$ cat config.mk
export PLATFORM = ihp-sg13g2
export DESIGN_NAME = fwd_hazard_unit
export DESIGN_NICKNAME = d
export VERILOG_FILES = /design/src/rtl/fwd_hazard_unit.sv
export SDC_FILE = /design/constraint.sdc
export NUM_CORES = 1
export LEC_CHECK = 0
export ABC_AREA = 1
export ABC_CLOCK_PERIOD_IN_PS = 1550
export BUFFER_PORTS_ARGS = -buffer_cell sg13g2_buf_2
export CAP_MARGIN = 20
export CORE_MARGIN = 24
export CORE_UTILIZATION = 47
export CTS_BUF_LIST = sg13g2_buf_8
export DETAILED_ROUTE_END_ITERATION = 10
export GPL_TIMING_DRIVEN = 0
export PLACE_DENSITY = 0.79
export SLEW_MARGIN = 20
export SYNTH_ARGS = -nofsm -noshare
export SYNTH_HDL_FRONTEND = slang
export SYNTH_SLANG_ARGS = --single-unit
$ cat constraint.sdc
create_clock -name clk -period 1.55 [get_ports clk]
set_clock_uncertainty 0.1 [all_clocks]
set_input_delay 0.2325 -clock clk [delete_from_list [all_inputs] [get_ports clk]]
set_output_delay 0.2325 -clock clk [all_outputs]
set_load 0.05 [all_outputs]
$ cat src/rtl/fwd_hazard_unit.sv
// ---------------------------------------------------------------------------
// fwd_hazard_unit : decode bypass selects plus load-use interlock and counter
// Rev 1.0
// ---------------------------------------------------------------------------
`default_nettype none

module fwd_hazard_unit #(
  parameter int REG_W    = 4,
  parameter int NRD      = 2,
  parameter int NFWD     = 3,
  parameter int SEL_W    = 2,
  parameter int LOAD_LAT = 1,
  parameter int ZERO_REG = 0,
  parameter int CNT_W    = 16
) (
  input  logic                  clk,
  input  logic                  reset,
  input  logic                  dcd_valid,
  input  logic [NRD*REG_W-1:0]  dcd_rs,
  input  logic [NRD-1:0]        dcd_rs_used,
  input  logic [NFWD-1:0]       stage_wr,
  input  logic [NFWD*REG_W-1:0] stage_rd,
  input  logic                  exe_is_load,
  input  logic                  flush,
  output logic [NRD*SEL_W-1:0]  dcd_sel,
  output logic                  stall,
  output logic [CNT_W-1:0]      stall_events
);

  localparam int CNT_BITS = $clog2(LOAD_LAT + 1);
  localparam logic [CNT_BITS-1:0] LAT_M1 = CNT_BITS'(LOAD_LAT - 1);

  typedef enum logic [0:0] {
    S_IDLE  = 1'b0,
    S_STALL = 1'b1
  } state_t;

  logic [NRD*NFWD-1:0] match;
  logic [NRD-1:0]      ex_hit;
  logic                hazard;

  generate
    for (genvar p = 0; p < NRD; p++) begin : g_port
      logic [REG_W-1:0] rs;
      logic [SEL_W-1:0] sel;
      logic             rs_blocked;

      assign rs         = dcd_rs[p*REG_W +: REG_W];
      assign rs_blocked = (ZERO_REG != 0) && (rs == '0);

      for (genvar s = 0; s < NFWD; s++) begin : g_stage
        assign match[p*NFWD + s] = dcd_rs_used[p] & stage_wr[s] & ~rs_blocked &
                                   (rs == stage_rd[s*REG_W +: REG_W]);
      end

      // Scan oldest to youngest so the youngest matching stage overwrites.
      always_comb begin
        sel = '0;
        for (int s = NFWD - 1; s >= 0; s--) begin
          if (match[p*NFWD + s]) sel = SEL_W'(s + 1);
        end
      end

      assign dcd_sel[p*SEL_W +: SEL_W] = sel;
      assign ex_hit[p] = match[p*NFWD];
    end
  endgenerate

  assign hazard = dcd_valid & exe_is_load & (|ex_hit);

  state_t              state_q, state_d;
  logic [CNT_BITS-1:0] cnt_q, cnt_d;
  logic [CNT_W-1:0]    events_q, events_d;
  logic                stall_int;
  logic                detect;

  always_comb begin
    state_d   = state_q;
    cnt_d     = cnt_q;
    stall_int = 1'b0;
    detect    = 1'b0;
    case (state_q)
      S_IDLE: begin
        stall_int = hazard & ~flush;
        if (stall_int) begin
          detect = 1'b1;
          if (LOAD_LAT > 1) begin
            state_d = S_STALL;
            cnt_d   = LAT_M1;
          end
        end
      end
      S_STALL: begin
        stall_int = ~flush;
        if (flush) begin
          state_d = S_IDLE;
          cnt_d   = '0;
        end else begin
          cnt_d = cnt_q - CNT_BITS'(1);
          if (cnt_q == CNT_BITS'(1)) state_d = S_IDLE;
        end
      end
      default: begin
        state_d = S_IDLE;
        cnt_d   = '0;
      end
    endcase
  end

  always_comb begin
    events_d = events_q;
    if (detect && (events_q != '1)) events_d = events_q + CNT_W'(1);
  end

  always_ff @(posedge clk or posedge reset) begin
    if (reset) begin
      state_q  <= S_IDLE;
      cnt_q    <= '0;
      events_q <= '0;
    end else begin
      state_q  <= state_d;
      cnt_q    <= cnt_d;
      events_q <= events_d;
    end
  end

  // Held low while reset is asserted so a mid-stall reset drops it at once.
  assign stall        = stall_int & ~reset;
  assign stall_events = events_q;

endmodule

`default_nettype wire

$ cat ihp-sg13g2_excerpts/config.mk
# Excerpt of ihp-sg13g2/config.mk
# A value set with ?= is a default, which the design's own settings replace.
export DONT_USE_CELLS += \
sg13g2_lgcp_1 \
sg13g2_sighold \
sg13g2_slgcp_1 \
sg13g2_dfrbp_2
export IO_PLACER_V ?= Metal2
export IO_PLACER_H ?= Metal3
export CORE_MARGIN ?= 17.5
export PLACE_DENSITY ?= 0.65
export MIN_ROUTING_LAYER    ?= Metal2
export MAX_ROUTING_LAYER    ?= Metal5
$ cat ihp-sg13g2_excerpts/tech.lef
# Excerpt of ihp-sg13g2/lef/sg13g2_tech.lef
LAYER Metal1
  TYPE ROUTING ;
  DIRECTION HORIZONTAL ;
  PITCH 0.42 ;
  WIDTH 0.16 ;
END Metal1
LAYER Metal2
  TYPE ROUTING ;
  DIRECTION VERTICAL ;
  PITCH 0.48 ;
  WIDTH 0.20 ;
END Metal2
LAYER Metal3
  TYPE ROUTING ;
  DIRECTION HORIZONTAL ;
  PITCH 0.42 ;
  WIDTH 0.20 ;
END Metal3
LAYER Metal4
  TYPE ROUTING ;
  DIRECTION VERTICAL ;
  PITCH 0.48 ;
  WIDTH 0.20 ;
END Metal4
LAYER Metal5
  TYPE ROUTING ;
  DIRECTION HORIZONTAL ;
  PITCH 0.42 ;
  WIDTH 0.20 ;
END Metal5
# Excerpt of ihp-sg13g2/lef/sg13g2_stdcell.lef
SITE CoreSite
  CLASS CORE ;
  SIZE 0.48 BY 3.78 ;
END CoreSite
$ cat ihp-sg13g2_excerpts/setRC.tcl
# Excerpt of ihp-sg13g2/setRC.tcl
# kohm/um and pF/um, for estimates until the routed wires are extracted.
set_layer_rc -layer Metal2 -resistance 2.53519E-03 -capacitance 1.69121E-04
set_layer_rc -layer Metal3 -resistance 1.54329E-03 -capacitance 1.82832E-04
set_layer_rc -layer Metal4 -resistance 6.31424E-04 -capacitance 1.66454E-04
set_layer_rc -layer Metal5 -resistance 6.84051E-04 -capacitance 8.57431E-05
set_wire_rc -signal -resistance 2.07259E-03 -capacitance 1.73072E-04
set_wire_rc -clock -resistance 2.48603E-03 -capacitance 1.44812E-04
$ cat ihp-sg13g2_excerpts/cells.lib
/* An excerpt, not the whole library; the values are those that the flow read. It holds, for a
   selection of cell families, the type with the most instances after synthesis of run 1. It also
   covers part of the worst setup path after synthesis of run 1. Some of that path's arcs have their
   delay table, with only the index points near the path's slews and loads. Of an arc's conditions,
   only those that set its delay on the path are kept. Further tables are examples, with their first
   few index points only. Everything else is left out. */
/* ihp-sg13g2/lib/sg13g2_stdcell_typ_1p20V_25C.lib */
library (sg13g2_stdcell_typ_1p20V_25C) {
  delay_model : table_lookup;
  capacitive_load_unit (1,pf);
  leakage_power_unit : "1pW";
  time_unit : "1ns";
  voltage_unit : "1V";
  nom_temperature : 25;
  nom_voltage : 1.2;
  operating_conditions (sg13g2_stdcell_typ_1p20V_25C) {
    process : 1;
    temperature : 25;
    voltage : 1.2;
  }
  power_lut_template (POWER_7x7ds1) {
    variable_1 : input_transition_time;
    variable_2 : total_output_net_capacitance;
  }
  lu_table_template (TIMING_DELAY_7x7ds1) {
    variable_1 : input_net_transition;
    variable_2 : total_output_net_capacitance;
  }
  cell (sg13g2_buf_8) {
    area : 23.5872;
    pin (X) {
      direction : "output";
      function : "A";
      timing () {
        related_pin : "A";
        timing_sense : positive_unate;
        timing_type : combinational;
        cell_rise (TIMING_DELAY_7x7ds1) {
          index_1 ("0.0186, 0.0966");
          index_2 ("0.001, 0.1872");
          values ( \
            "0.0558704, 0.128711", \
            "0.0936785, 0.167695" \
          );
        }
      }
    }
    pin (A) {
      direction : "input";
      capacitance : 0.00856578;
      rise_capacitance : 0.00870885;
      fall_capacitance : 0.00842272;
    }
  }
  cell (sg13g2_dfrbpq_1) {
    area : 48.9888;
    pin (Q) {
      direction : "output";
      function : "IQ";
      timing () {
        related_pin : "CLK";
        timing_sense : non_unate;
        timing_type : rising_edge;
        cell_rise (TIMING_DELAY_7x7ds1) {
          index_1 ("0.0186, 0.0966");
          index_2 ("0.039, 0.0648, 0.108, 0.18");
          values ( \
            "0.264872, 0.336742, 0.456284, 0.655461", \
            "0.303134, 0.374646, 0.494267, 0.693571" \
          );
        }
      }
    }
    pin (CLK) {
      direction : "input";
      capacitance : 0.00276968;
      rise_capacitance : 0.00296935;
      fall_capacitance : 0.00253673;
    }
    pin (D) {
      direction : "input";
      capacitance : 0.00141962;
      rise_capacitance : 0.00140953;
      fall_capacitance : 0.00142972;
    }
    pin (RESET_B) {
      direction : "input";
      capacitance : 0.00508666;
      rise_capacitance : 0.00509659;
      fall_capacitance : 0.00507838;
    }
    ff (IQ,IQN) {
      clear : "RESET_B'";
      clocked_on : "CLK";
      next_state : "D";
    }
  }
  cell (sg13g2_inv_1) {
    area : 5.4432;
    cell_leakage_power : 63.0032;
    pin (Y) {
      direction : "output";
      function : "!(A)";
    }
    pin (A) {
      direction : "input";
      capacitance : 0.00286745;
      rise_capacitance : 0.0029192;
      fall_capacitance : 0.00281571;
    }
  }
  cell (sg13g2_nand2_1) {
    area : 7.2576;
    cell_leakage_power : 81.2456;
    pin (Y) {
      direction : "output";
      function : "!(A*B)";
      internal_power () {
        related_pin : "B";
        rise_power (POWER_7x7ds1) {
          index_1 ("0.0186, 0.0966");
          index_2 ("0.001, 0.0234, 0.039");
          values ( \
            "0.00191815, 0.00206323, 0.00203896", \
            "0.00176814, 0.00192937, 0.00193448" \
          );
        }
      }
    }
    pin (A) {
      direction : "input";
      capacitance : 0.00288593;
      rise_capacitance : 0.00292764;
      fall_capacitance : 0.00284422;
    }
    pin (B) {
      direction : "input";
      capacitance : 0.00297812;
      rise_capacitance : 0.00309603;
      fall_capacitance : 0.0028602;
    }
  }
  cell (sg13g2_nand2_2) {
    area : 10.8864;
    pin (Y) {
      direction : "output";
      function : "!(A*B)";
      timing () {
        related_pin : "A";
        timing_sense : negative_unate;
        timing_type : combinational;
        cell_fall (TIMING_DELAY_7x7ds1) {
          index_1 ("0.0966, 0.174, 0.3294, 0.6408");
          index_2 ("0.001, 0.0468");
          values ( \
            "0.0486642, 0.169885", \
            "0.0604594, 0.205843", \
            "0.0763355, 0.262417", \
            "0.099341, 0.346731" \
          );
        }
      }
    }
    pin (A) {
      direction : "input";
      capacitance : 0.00559162;
      rise_capacitance : 0.00568422;
      fall_capacitance : 0.00549903;
    }
    pin (B) {
      direction : "input";
      capacitance : 0.00571313;
      rise_capacitance : 0.00595231;
      fall_capacitance : 0.00547395;
    }
  }
  cell (sg13g2_nand3_1) {
    area : 9.072;
    pin (Y) {
      direction : "output";
      function : "!(A*B*C)";
      timing () {
        related_pin : "A";
        timing_sense : negative_unate;
        timing_type : combinational;
        cell_fall (TIMING_DELAY_7x7ds1) {
          index_1 ("0.0186, 0.0966, 0.174, 0.3294");
          index_2 ("0.001, 0.0234");
          values ( \
            "0.0439296, 0.180243", \
            "0.0694206, 0.217081", \
            "0.0856332, 0.252329", \
            "0.108146, 0.311207" \
          );
        }
      }
    }
    pin (A) {
      direction : "input";
      capacitance : 0.00287977;
      rise_capacitance : 0.00291574;
      fall_capacitance : 0.0028438;
    }
    pin (B) {
      direction : "input";
      capacitance : 0.00300949;
      rise_capacitance : 0.00311491;
      fall_capacitance : 0.00290407;
    }
    pin (C) {
      direction : "input";
      capacitance : 0.00297917;
      rise_capacitance : 0.00310025;
      fall_capacitance : 0.00285809;
    }
  }
  cell (sg13g2_nand4_1) {
    area : 10.8864;
    pin (Y) {
      direction : "output";
      function : "!(A*B*C*D)";
      timing () {
        related_pin : "A";
        timing_sense : negative_unate;
        timing_type : combinational;
        cell_fall (TIMING_DELAY_7x7ds1) {
          index_1 ("0.0186, 0.0966, 0.174");
          index_2 ("0.001, 0.0234");
          values ( \
            "0.0571422, 0.23621", \
            "0.0832838, 0.269501", \
            "0.101703, 0.302745" \
          );
        }
      }
    }
    pin (A) {
      direction : "input";
      capacitance : 0.00287103;
      rise_capacitance : 0.00290247;
      fall_capacitance : 0.00283958;
    }
    pin (B) {
      direction : "input";
      capacitance : 0.00301034;
      rise_capacitance : 0.00310698;
      fall_capacitance : 0.00291369;
    }
    pin (C) {
      direction : "input";
      capacitance : 0.00302907;
      rise_capacitance : 0.00313842;
      fall_capacitance : 0.00291972;
    }
    pin (D) {
      direction : "input";
      capacitance : 0.00299934;
      rise_capacitance : 0.00312127;
      fall_capacitance : 0.00287742;
    }
  }
  cell (sg13g2_nor2_1) {
    area : 7.2576;
    cell_leakage_power : 82.9235;
    pin (Y) {
      direction : "output";
      function : "!(A+B)";
      internal_power () {
        related_pin : "B";
        rise_power (POWER_7x7ds1) {
          index_1 ("0.0186, 0.0966");
          index_2 ("0.001, 0.0234, 0.039");
          values ( \
            "0.00214703, 0.00254861, 0.00255102", \
            "0.00206685, 0.00230515, 0.00233929" \
          );
        }
      }
    }
    pin (A) {
      direction : "input";
      capacitance : 0.00304068;
      rise_capacitance : 0.00301218;
      fall_capacitance : 0.00306918;
    }
    pin (B) {
      direction : "input";
      capacitance : 0.00291906;
      rise_capacitance : 0.00299277;
      fall_capacitance : 0.00284534;
    }
  }
  cell (sg13g2_nor3_2) {
    area : 16.3296;
    pin (Y) {
      direction : "output";
      function : "!(A+B+C)";
      timing () {
        related_pin : "C";
        timing_sense : negative_unate;
        timing_type : combinational;
        cell_rise (TIMING_DELAY_7x7ds1) {
          index_1 ("0.0186, 0.0966, 0.174, 0.3294, 0.6408");
          index_2 ("0.001, 0.0468");
          values ( \
            "0.0462979, 0.253526", \
            "0.0695274, 0.282839", \
            "0.0837911, 0.313448", \
            "0.103388, 0.372808", \
            "0.131708, 0.469908" \
          );
        }
      }
    }
    pin (A) {
      direction : "input";
      capacitance : 0.00575969;
      rise_capacitance : 0.00569391;
      fall_capacitance : 0.00582547;
    }
    pin (B) {
      direction : "input";
      capacitance : 0.0057518;
      rise_capacitance : 0.00575015;
      fall_capacitance : 0.00575344;
    }
    pin (C) {
      direction : "input";
      capacitance : 0.00557185;
      rise_capacitance : 0.00574315;
      fall_capacitance : 0.00540054;
    }
  }
  cell (sg13g2_o21ai_1) {
    area : 9.072;
    pin (Y) {
      direction : "output";
      function : "!((A1+A2)*B1)";
      timing () {
        related_pin : "B1";
        timing_sense : negative_unate;
        timing_type : combinational;
        when : "(!A1 * A2)";
        cell_rise (TIMING_DELAY_7x7ds1) {
          index_1 ("0.0186, 0.0966");
          index_2 ("0.001, 0.0234");
          values ( \
            "0.0262113, 0.103863", \
            "0.049992, 0.147256" \
          );
        }
      }
    }
    pin (A1) {
      direction : "input";
      capacitance : 0.00337155;
      rise_capacitance : 0.00346418;
      fall_capacitance : 0.00327892;
    }
    pin (A2) {
      direction : "input";
      capacitance : 0.0033406;
      rise_capacitance : 0.00352754;
      fall_capacitance : 0.00315366;
    }
    pin (B1) {
      direction : "input";
      capacitance : 0.00320963;
      rise_capacitance : 0.00329962;
      fall_capacitance : 0.00311964;
    }
  }
}
* Word-level counts from Yosys, hierarchy flattened
Index checks and enable logic that the tools add are counted.
Cells by class: bitwise operators 19, reduce and logical (&&, ||, !) cells 2, add/sub/neg operators 2, equal/unequal tests 7, multiply operators 0, magnitude comparators 0, divide/modulo/power cells 0, mux-type cells 13, shift-type cells 0
Operators by type and width (number):
- $eq 4x4->1 | 6
- $add 16x1->16 const B | 1
- $and 1x1->1 | 16
- $ne 16x16->1 const B | 1
- $mux 2 | 6
- $mux 1 | 6
- $not 1->1 | 3
- $pmux 1 s2 | 1
- $reduce_or 2->1 | 1
- $logic_and 1x1->1 | 1
- $sub 1x1->1 const B | 1
Word-level totals: input port bits 30, word-level logic and storage cells 46, bits in read-only memories 0, RAM bits 0, flip-flop bits (word level) 18, memories 0, latch bits 0

* Depth between registers and ports, before layout
Gate-level depths: netlist of run 1.
depth after elaboration 8, gate-level depth with buffers 11, gate-level depth less buffers 11

* Least setup slack after synthesis of run 1
No wires, ideal clock.
path type flip-flop to flip-flop, from register events_q[0], in the netlist stall_events[0], to register events_q[1], in the netlist stall_events[1], setup slack -223 ps, arrival 1545 ps, clock period less this slack 1773 ps, path buffers 1, required time 1322 ps, library setup time 128 ps, cell stages (with the launch flop) 12, cell sequence dfrbpq_1 > nand2_2 > nor3_2 > nand4_1 > nor3_2 > nand3_1 > nor3_2 > nand2_2 > nand2_2 > buf_8 > nand2_1 > o21ai_1
On the way: cells in the longest elaborated chain, start to end 2, elaborated cells on any way between the ends 3, those cells by class add/sub: 1; eq/ne: 1; reduce/logical: 1
RTL lines:
- start: declaration | line 73 | logic [CNT_W-1:0] events_q, events_d;
- start signal: assignment | line 123 | events_q <= events_d;
- branches (longest 2 deep; another with $add 16x1->16)
Parallel ways; which one is timed is not known. A chain may end at the register's enable or synchronous reset.

* Worst setup path after layout of run 1
from register events_q[1], in the netlist stall_events[1], to register events_q[13], in the netlist stall_events[13]
Same word-level chain as after synthesis.

* Use of the excerpt's cells after synthesis of run 1
Cells by type:
- inv_1 | number 29, area of all instances 157.9 um^2
- nand2_1 | number 23, area of all instances 166.9 um^2
- nor2_1 | number 23, area of all instances 166.9 um^2
- dfrbpq_1 | number 18, area of all instances 881.8 um^2
- o21ai_1 | number 7, area of all instances 63.5 um^2
- nand4_1 | number 4, area of all instances 43.5 um^2
- nand3_1 | number 4, area of all instances 36.3 um^2
- nor3_2 | number 3, area of all instances 49.0 um^2
- nand2_2 | number 3, area of all instances 32.7 um^2
- buf_8 | number 1, area of all instances 23.6 um^2
- other types (12) | number 60, area of all instances 665.8 um^2
- all cells | number 175, area of all instances 2287.8 um^2

* Worst setup path after synthesis of run 1, arc by arc
No wires, ideal clock.
Start of the path: path type flip-flop to flip-flop, launch clock arrival 0.0000 ns
Arc by arc:
- dfrbpq_1 | timing arc CLK -> Q, transitions rise -> rise, input slew 0.0000 ns, fanout 4, load capacitance 0.0670 pF, cell delay 0.3338 ns, output arrival 0.3338 ns
- nand2_2 | timing arc A -> Y, transitions rise -> fall, input slew 0.2778 ns, fanout 3, load capacitance 0.0135 pF, cell delay 0.1182 ns, output arrival 0.4519 ns
- nor3_2 | timing arc C -> Y, transitions fall -> rise, input slew 0.0920 ns, fanout 2, load capacitance 0.0058 pF, cell delay 0.0906 ns, output arrival 0.5425 ns
- nand4_1 | timing arc A -> Y, transitions rise -> fall, input slew 0.0838 ns, fanout 4, load capacitance 0.0164 pF, cell delay 0.2063 ns, output arrival 0.7488 ns
- nor3_2 | timing arc C -> Y, transitions fall -> rise, input slew 0.2294 ns, fanout 3, load capacitance 0.0078 pF, cell delay 0.1269 ns, output arrival 0.8757 ns
- nand3_1 | timing arc A -> Y, transitions rise -> fall, input slew 0.1146 ns, fanout 3, load capacitance 0.0113 pF, cell delay 0.1432 ns, output arrival 1.0189 ns
- nor3_2 | timing arc C -> Y, transitions fall -> rise, input slew 0.1424 ns, fanout 4, load capacitance 0.0146 pF, cell delay 0.1442 ns, output arrival 1.1631 ns
- nand2_2 | timing arc A -> Y, transitions rise -> fall, input slew 0.1414 ns, fanout 10, load capacitance 0.0320 pF, cell delay 0.1471 ns, output arrival 1.3102 ns
- nand2_2 | timing arc A -> Y, transitions fall -> rise, input slew 0.1214 ns, fanout 2, load capacitance 0.0117 pF, cell delay 0.0648 ns, output arrival 1.3750 ns
- buf_8 | timing arc A -> X, transitions rise -> rise, input slew 0.0541 ns, fanout 10, load capacitance 0.0338 pF, cell delay 0.0860 ns, output arrival 1.4609 ns
- nand2_1 | timing arc A -> Y, transitions rise -> fall, input slew 0.0317 ns, fanout 1, load capacitance 0.0031 pF, cell delay 0.0432 ns, output arrival 1.5041 ns
- o21ai_1 | timing arc B1 -> Y, transitions fall -> rise, input slew 0.0606 ns, fanout 1, load capacitance 0.0014 pF, cell delay 0.0406 ns, output arrival 1.5447 ns
At the end point: arrival 1.5447 ns, required time 1.3218 ns, setup slack -0.2229 ns

==> flow_summary.ini, run 1 <==
[die]
rows = 17
chipWidth_um = 117.8
taps = 0
core_area_um2 = 4473
die_y_um = 117.8
ios = 51
initial_core_util = 0.5116
die_area_um2 = 13870

[worst_hold_path]
hold_path_class = flop to flop
whs_path_depth = 1

[sta]
drv_fanout = 0
setup_tns_ns = -0.9364
finalSetupViolCount = 14
relSlewSlack = 0.9033
slew_viol_final = 0
setup_slack_ns = -0.1103
hold_viol_final = 0
max_freq_ghz = 0.6023
rsz0062_at_grt = yes
worst_slew_pin_slew_ns = 0.2424
min_period_ns = 1.660
final.period_utilization = 1.071

[finish]
layout-drive-gt1-share = 0.3561
stdcell_count = 264
finish.utilization = 0.7351
diodes = 0
fillers = 210
nNetsFinal = 294
syn_to_final_growth_pct = 43.70

[global_routing]
track_usage = 0.05956
grt_overflow_total = 0
grt_pass1_wl_um = 9072
grt_max_degree = 9
antenna_found_initial = 0
grt_pass1_vias = 1401

[pwr]
netSwitchingPower_mw = 0.2183
p_clk_frac = 0.325
power.density_nw_per_um2 = 347.7
peakVddDrop_mv = 2.553
internal_power_mw = 0.9248
switching_share = 0.1909
p_comb_frac = 0.125
leakagePower_nw = 96.61
pwr-share-seq = 0.550

[worst_setup_path]
cp_slowest_cell = nand4_1
reg2reg_depth = 11
cp_max_fo = 4
max_stage_delay_ns = 0.20
crit_required_ns = 1.47
crit_cells = 11
cpMostUsedCell = nor3_2
critical_path_buf_inv_count = 2
endpoint_kind = flop
critPathTopFamily = simple AND/OR/NAND/NOR gates
path_class = flop to flop
cp.arrival_ns = 1.58
startpoint_type = flop
crit_chain = nand2_2 > nor3_2 > nand4_1 > nor3_2 > nand3_1 > nor3_2 > buf_2 > nand3_1 > buf_1 > a21oi_2 > nor2_1

[drt]
wl_per_cell_um = 23.47
via_per_inst = 5.386
dr.first_iter.drc_count = 116
metal3_length_um = 2499
drc = 0
wl_metal4_um = 283
drt_pass1_iterations = 4
vias = 1422
ant_nets = 0
wirelength_um = 6197
metal2Wirelength_um = 3414

[place]
dp.cells = 229
gp_congestion = 0.5256
pre_cts_slack_ns = -0.5017
dp_hpwl_um = 4640
io_buffer_count = 50

[synth]
ys_ff_latch = 18
yosysUniqueCellTypes = 22
syn_area_per_cell_um2 = 13.07
syn-cell-area_um2 = 2288
syn_nets = 205
ys_seq_area_frac = 0.3854
synth-warning-count = 1
synthCells = 175

[clocking]
cts_tree = done
clk_latency_ns = 0.14
cts-root-buf = buf_8
clock_sinks = 18
cts_made_buffers = 5
clock_path_buffers = 2
h-tree-depth = 2
path_clk_slew_ns = 0.03

[job]
cap_violations = 0

[outcome]
violations = negative setup slack
status = complete, but fails checks
[flip-flops by register name (all words and copies together), names as in the netlist]
signal and count:
stall_events 16, cnt_q 1, state_q 1
[cell families after synthesis]
kind of cell	synth area share
AO/OA/AOI/OAI	0.1205
buffers and inverters	0.08248
AND/OR/NAND/NOR	0.3164
flip-flops	0.3854
XOR/XNOR	0.09517
[metrics by stage]
| step | total power, mW | hold WS, ns | area (um2) |
|---|---|---|---|
| global route | 1.186 | 0.1757 | 3288 |
| detailed placement | 0.7677 | 0.1482 | 2783 |
| CTS | 1.141 | 0.1559 | 3155 |
| finish | 1.143 | 0.1588 | 3288 |
| floorplan | 0.7090 | 0.1396 | 2301 |
| global placement | 0.7645 | 0.1423 | 2754 |
[what timing repair did]
item | in CTS | in global routing
gates resized for setup | 19 | 18
setup buffers | 30 | 10
cloned | 0 | 0
hold buffers | 0 | 0
pin swaps | 10 | 11
endpoints found under the setup margin | 17 | 17
[layout make-up]
type	count	area, um2	area share
Inverter	30	179.6	0.05464
Timing Repair Buffer	83	783.8	0.2384
Clock buffer	5	117.9	0.03587
Clock inverter	2	10.89	0.003311
Sequential cell	18	889.1	0.2704
Multi-Input combinational cell	126	1306	0.3974
[power groups by stage]
stage | logic [mW] | registers [mW] | clock network [mW]
3_3_place_gp | 0.126 | 0.638 | 0
5_1_grt | 0.158 | 0.629 | 0.400
3_5_place_dp | 0.129 | 0.638 | 0
4_1_cts | 0.140 | 0.628 | 0.373
2_1_floorplan | 0.0566 | 0.652 | 0
6_report | 0.143 | 0.629 | 0.372
[final timing paths]
kind / start / endpoint / slack, ns
max in group asynchronous: reset / stall_events[1] / 0.49
worst max-delay path: stall_events[1] / stall_events[13] / -0.11
min in group asynchronous: reset / stall_events[3] / 0.30
worst min-delay path: cnt_q / state_q / 0.16
worst min register to register: cnt_q / state_q / 0.16
worst max register to register: stall_events[1] / stall_events[13] / -0.11
[per-layer routing]
layer,global-route usage,vias up,part of all wire
Metal5,0,-,0
Metal4,0.002685,0,0.046
Metal3,0.09124,42,0.40
Metal2,0.1517,622,0.55
Metal1,-,758,-
[placed cells by master (no fill, tap or decap), types with 4 or more instances in the layout]
| cell | count |
|---|---|
| a21oi_1 | 9 |
| a21oi_2 | 5 |
| and3_1 | 4 |
| buf_1 | 27 |
| buf_2 | 52 |
| buf_8 | 8 |
| dfrbpq_1 | 14 |
| dfrbpq_2 | 4 |
| inv_1 | 27 |
| nand2_1 | 15 |
| nand2_2 | 11 |
| nand3_1 | 4 |
| nand4_1 | 4 |
| nor2_1 | 22 |
| nor2b_1 | 7 |
| nor3_1 | 4 |
| nor3_2 | 5 |
| o21ai_1 | 7 |
| xnor2_1 | 12 |
[Yosys cell counts]
cell	number	area share
nor2_1	23	0.073
inv_1	29	0.069
a21o_1	3	0.017
inv_2	1	0.0032
a21oi_1	14	0.056
nor3_2	3	0.021
xnor2_1	12	0.076
nor3_1	6	0.024
nor2b_1	8	0.032
nand2_2	3	0.014
o21ai_1	7	0.028
nand3_1	4	0.016
nand2_1	23	0.073
dfrbpq_1	18	0.39
nand2b_1	2	0.0079
buf_8	1	0.010
a221oi_1	1	0.0063
and3_1	4	0.022
xor2_1	3	0.019
nor4_1	3	0.014
a22oi_1	3	0.014
nand4_1	4	0.019
No activity file was read; power rests on OpenSTA's default activity.
==> run 2: changes to the inputs <==
==> constraint.sdc (replaced) <==
create_clock -name clk -period 1.55 [get_ports clk]
set_clock_uncertainty 0.1 [all_clocks]
set_input_delay 0.155 -clock clk [delete_from_list [all_inputs] [get_ports clk]]
set_output_delay 0.155 -clock clk [all_outputs]
set_load 0.05 [all_outputs]
==> run 2 against run 1 <==
  * The run still ends with negative setup slack unresolved
  * Flip-flop and latch count unchanged
  * Clock power about the same
  * Final cell count down 1.1%
  * First-iteration DRC count up 14%
  * Fmax up 2.4%
  * Routed wire length up 0.95%
==> flow_summary.ini, run 2 (synthesis gave the netlist of run 1 again) <==
[place]
io_buffer_count = 50
gp_congestion = 0.5220
placed_area_um2 = 2778
dp_hpwl_um = 4494
pre_cts_slack_ns = -0.4862
dp.cells = 229

[sta]
setup_slack_ns = -0.07170
relSlewSlack = 0.9010
drv_fanout = 0
hold_viol_final = 0
min_period_ns = 1.622
final.period_utilization = 1.046
max_freq_ghz = 0.6166
worst_slew_pin_slew_ns = 0.2482
finalSetupViolCount = 7
slew_viol_final = 0
rsz0062_at_grt = yes

[finish]
final_cell_mix = buf_2 (50), inv_1 (29), buf_1 (24)
postLayoutCellArea_um2 = 3268
layout-drive-gt1-share = 0.3448
syn_to_final_growth_pct = 42.82
fillers = 211
stdcell_count = 261
final_common_cell = buf_2
diodes = 0
largest_reg_flops = 16
nNetsFinal = 291

[worst_setup_path]
path_class = flop to flop
startpoint_type = flop
endpoint_kind = flop
cp_max_fo = 8
cp.arrival_ns = 1.53
crit_required_ns = 1.46

[outcome]
violations = negative setup slack
status = complete, but fails checks

[die]
rows = 17
chipWidth_um = 117.8
taps = 0
core_area_um2 = 4473
initial_core_util = 0.5116
ios = 51
die_y_um = 117.8
die_area_um2 = 13870

[pwr]
power.density_nw_per_um2 = 350.2
switching_share = 0.1916
internal_power_mw = 0.9250
fin_total_pwr_mw = 1.144
netSwitchingPower_mw = 0.2192
pwr-share-seq = 0.549
leakagePower_nw = 97.61
peakVddDrop_mv = 4.095
p_clk_frac = 0.324
p_comb_frac = 0.126

[clocking]
hold_buffers = 0
cts_made_buffers = 5
path_clk_slew_ns = 0.03
clock_sinks = 18
cts_tree = done
cts-root-buf = buf_8
h-tree-depth = 2
clock_path_buffers = 2
clk_latency_ns = 0.14

[drt]
dr.first_iter.drc_count = 132
vias = 1440
wirelength_um = 6256
ant_nets = 0
wl_per_cell_um = 23.97
drc = 0
drt_pass1_iterations = 4
via_per_inst = 5.517

[global_routing]
grt_pass1_vias = 1452
track_usage = 0.06227
grt_pass1_wl_um = 9453
antenna_found_initial = 0
grt_max_degree = 9
grt_overflow_total = 0

[job]
cap_violations = 0

[worst_hold_path]
hold_path_class = primary input to flop
## run 2: cell type report
type | count | area, um2 | share of cell area
plain buffers | 1 | 23.59 | 0.007218
clock buffers | 5 | 117.9 | 0.03609
clock inverters | 2 | 10.89 | 0.003331
inverters | 30 | 172.4 | 0.05275
multi-input cells | 126 | 1295 | 0.3964
flip-flops and latches | 18 | 889.1 | 0.2721
repair buffers | 79 | 758.4 | 0.2321
## run 2: final timing paths
check / startpoint / to / slack (ns) / cells after the start
max in group asynchronous: reset / stall_events[0] / 0.54 / 4
min: flush / state_q / 0.15 / 4
min reg2reg: cnt_q / state_q / 0.16 / 1
min in group asynchronous: reset / stall_events[7] / 0.21 / 2
max reg2reg: stall_events[1] / stall_events[7] / -0.07 / 13
max: stall_events[1] / stall_events[7] / -0.07 / 13
## run 2: power by group through the flow
| stage | Clock [mW] | Combinational [mW] | Sequential (mW) |
|---|---|---|---|
| 2_1_floorplan | 0 | 0.0566 | 0.652 |
| 3_3_place_gp | 0 | 0.126 | 0.638 |
| 3_5_place_dp | 0 | 0.129 | 0.638 |
| 4_1_cts | 0.369 | 0.141 | 0.628 |
| 5_1_grt | 0.399 | 0.159 | 0.629 |
| 6_report | 0.371 | 0.145 | 0.629 |
## run 2: timing repair
item	4_1_cts	5_1_grt
setup buffers	29	11
pin swaps	10	12
endpoints found under the setup margin	17	17
resized for setup	21	12
## run 2: per-layer routing
metal   up-vias  global-route usage  wire [um]
Metal3       61             0.09483       2576
Metal1      757                   -          -
Metal5        -                   0          0
Metal2      622              0.1621       3293
Metal4        0                   0        385
## run 2: per-stage QoR
stage               hold WS, ns  utilization  setup TNS (ns)
CTS                      0.1221       0.7112         -0.4026
global route             0.1589       0.7306          -1.305
detailed placement       0.1511       0.6211          -4.625
global placement         0.1427       0.6146          -2.540
finish                   0.1478       0.7306         -0.2780
floorplan                0.1389            -         -0.8878
## run 2: critical path, cell delays in order, from the launching register on
cell and delay [ns]:
dfrbpq_2 0.19, nand2_2 0.07, nor3_2 0.10, nand4_1 0.16, nor3_2 0.11, nand3_1 0.14
nor3_2 0.14, nand2_2 0.10, buf_8 0.10, nand2_2 0.04, buf_8 0.08, buf_16 0.07
nand2_2 0.04, o21ai_1 0.05
==> run 3: changes to the inputs <==
CORE_UTILIZATION = 46   (was 47)
CTS_BUF_LIST = default   (was sg13g2_buf_8)
PLACE_DENSITY = 0.77   (was 0.79)
==> run 3 against run 2 <==
  * The run still ends with negative setup slack unresolved
  * Die area increased by 1.3%
  * Combinational power barely moved
  * Final cell count rose by 5.0%
  * Via count grew 1.5%
  * Critical path depth up 1
  * Global-route usage up 0.15 points
  * Register-to-register slack lost 0.06 ns
  * Non-clock buffer count rose by 12
  * Sequential power barely moved
  * First-iteration DRC count down 33%
==> flow_summary.ini, run 3 (synthesis gave the netlist of run 1 again) <==
[outcome]
status = complete, but fails checks
violations = negative setup slack

[clocking]
clk_latency_ns = 0.19
cts_tree = done
cts_made_buffers = 5
clock_sinks = 18
hold_buffers = 0
cts-root-buf = buf_4
h-tree-depth = 2
clock_path_buffers = 2
path_clk_slew_ns = 0.04

[finish]
final_cell_mix = buf_2 (52), buf_1 (37), inv_1 (28)
diodes = 0
nNetsFinal = 303
fillers = 250
postLayoutCellArea_um2 = 3306
layout-drive-gt1-share = 0.3321
final_common_cell = buf_2
finish.utilization = 0.6933
syn_to_final_growth_pct = 44.49
largest_reg_flops = 16

[worst_setup_path]
endpoint_kind = flop
crit_chain = inv_4 > nor3_2 > nand4_1 > buf_2 > nor3_2 > nand3_1 > nor3_2 > nand2_2 > buf_8 > nand2_2 > buf_8 > buf_16 > nand2_2 > o21ai_1
path_class = flop to flop
critPathTopFamily = simple AND/OR/NAND/NOR gates
cp_max_fo = 8
max_stage_delay_ns = 0.21
cp.arrival_ns = 1.63
critical_path_buf_inv_count = 5
crit_required_ns = 1.50
startpoint_type = flop
cp_slowest_cell = dfrbpq_2

[global_routing]
top_usage_layer = Metal2
grt_util_metal2 = 0.1856
antenna_found_initial = 0
use_metal4 = 0
grt_overflow_total = 0
grt_pass1_vias = 1492
track_usage = 0.06380
use_metal3 = 0.08250
grt_max_degree = 9
grt_pass1_wl_um = 9900

[die]
die_y_um = 118.5
rows = 18
core_area_um2 = 4768
initial_core_util = 0.4798
die_area_um2 = 14050
chipWidth_um = 118.5
ios = 51
taps = 0

[drt]
vias = 1462
ant_nets = 0
via_per_inst = 5.336
drc = 0
wirelength_um = 6379
dr.first_iter.drc_count = 89
drt_pass1_iterations = 4
wl_per_cell_um = 23.28

[place]
io_buffer_count = 50
gp_congestion = 0.4941
placed_area_um2 = 2785
pre_cts_slack_ns = -0.4920
dp_hpwl_um = 4635

[pwr]
netSwitchingPower_mw = 0.2008
leakagePower_nw = 108.9
power.density_nw_per_um2 = 306.1
p_clk_frac = 0.238
internal_power_mw = 0.8110
switching_share = 0.1985
peakVddDrop_mv = 4.885
pwr-share-seq = 0.620
p_comb_frac = 0.142

[sta]
setup_slack_ns = -0.1283
setup_tns_ns = -1.449
rsz0062_at_grt = yes
drv_fanout = 0
slew_viol_final = 0
hold_viol_final = 0
max_freq_ghz = 0.5958
worst_slew_pin_slew_ns = 0.2357
finalSetupViolCount = 16
relSlewSlack = 0.9060
final.period_utilization = 1.083
min_period_ns = 1.678

[worst_hold_path]
hold_path_class = primary input to flop

[job]
cap_violations = 0
## run 3: cell types whose count changed in the layout (fill, tap and decap cells not counted)
cell,delta
buf_1,+13
buf_8,-6
nor3_2,+1
inv_4,+1
nand2_1,+1
nand2_2,-1
buf_4,+4
inv_1,-1
buf_2,+2
nor3_1,-1
## run 3: worst min-delay path, cell delays in order
cell and delay (ns):
buf_2 0.05, inv_1 0.03, nand2_1 0.06, nor2_1 0.05
## run 3: per-stage QoR
step | power, mW | std cells | hold WS (ns)
after floorplan | 0.7089 | 175 | 0.1389
after global placement | 0.7642 | 225 | 0.1525
after detailed placement | 0.7686 | 230 | 0.1652
after CTS | 1.010 | 272 | 0.06473
after global routing | 1.053 | 274 | 0.08178
final | 1.012 | 274 | 0.09081
## run 3: repair_timing
| action | CTS | global route |
|---|---|---|
| setup endpoints to repair | 17 | 17 |
| pin swaps | 11 | 8 |
| setup buffers | 48 | 11 |
| resized for setup | 21 | 13 |
## run 3: layer usage
layer   vias up  wire (um)
Metal1      782          -
Metal2      640       3882
Metal5        -          0
Metal4        0        217
Metal3       40       2279
## run 3: path summary, 6_finish.rpt
check / startpoint / endpoint / slack, ns / depth (start not counted)
worst max-delay path: stall_events[2] / stall_events[7] / -0.13 / 14
min in group asynchronous: reset / stall_events[8] / 0.20 / 3
worst min-delay path: flush / state_q / 0.09 / 4
worst max register to register: stall_events[2] / stall_events[7] / -0.13 / 14
max in group asynchronous: reset / stall_events[3] / 0.84 / 4
worst min register to register: cnt_q / state_q / 0.17 / 1
## run 3: power by group through the flow
stage / clock (mW) / sequential, mW / combinational (mW)
floorplan: 0 / 0.652 / 0.0566
global placement: 0 / 0.638 / 0.126
detailed placement: 0 / 0.638 / 0.130
CTS: 0.243 / 0.627 / 0.140
global route: 0.270 / 0.627 / 0.155
finish: 0.241 / 0.627 / 0.144
## run 3: cell type report
cell class	count	area, um2	area share
Sequential cell	18	889.1	0.2689
Timing Repair Buffer	91	825.6	0.2497
Inverter	30	177.8	0.05379
Clock inverter	2	10.89	0.003293
Buffer	1	23.59	0.007135
Clock buffer	6	79.83	0.02415
Multi-Input combinational cell	126	1299	0.3930
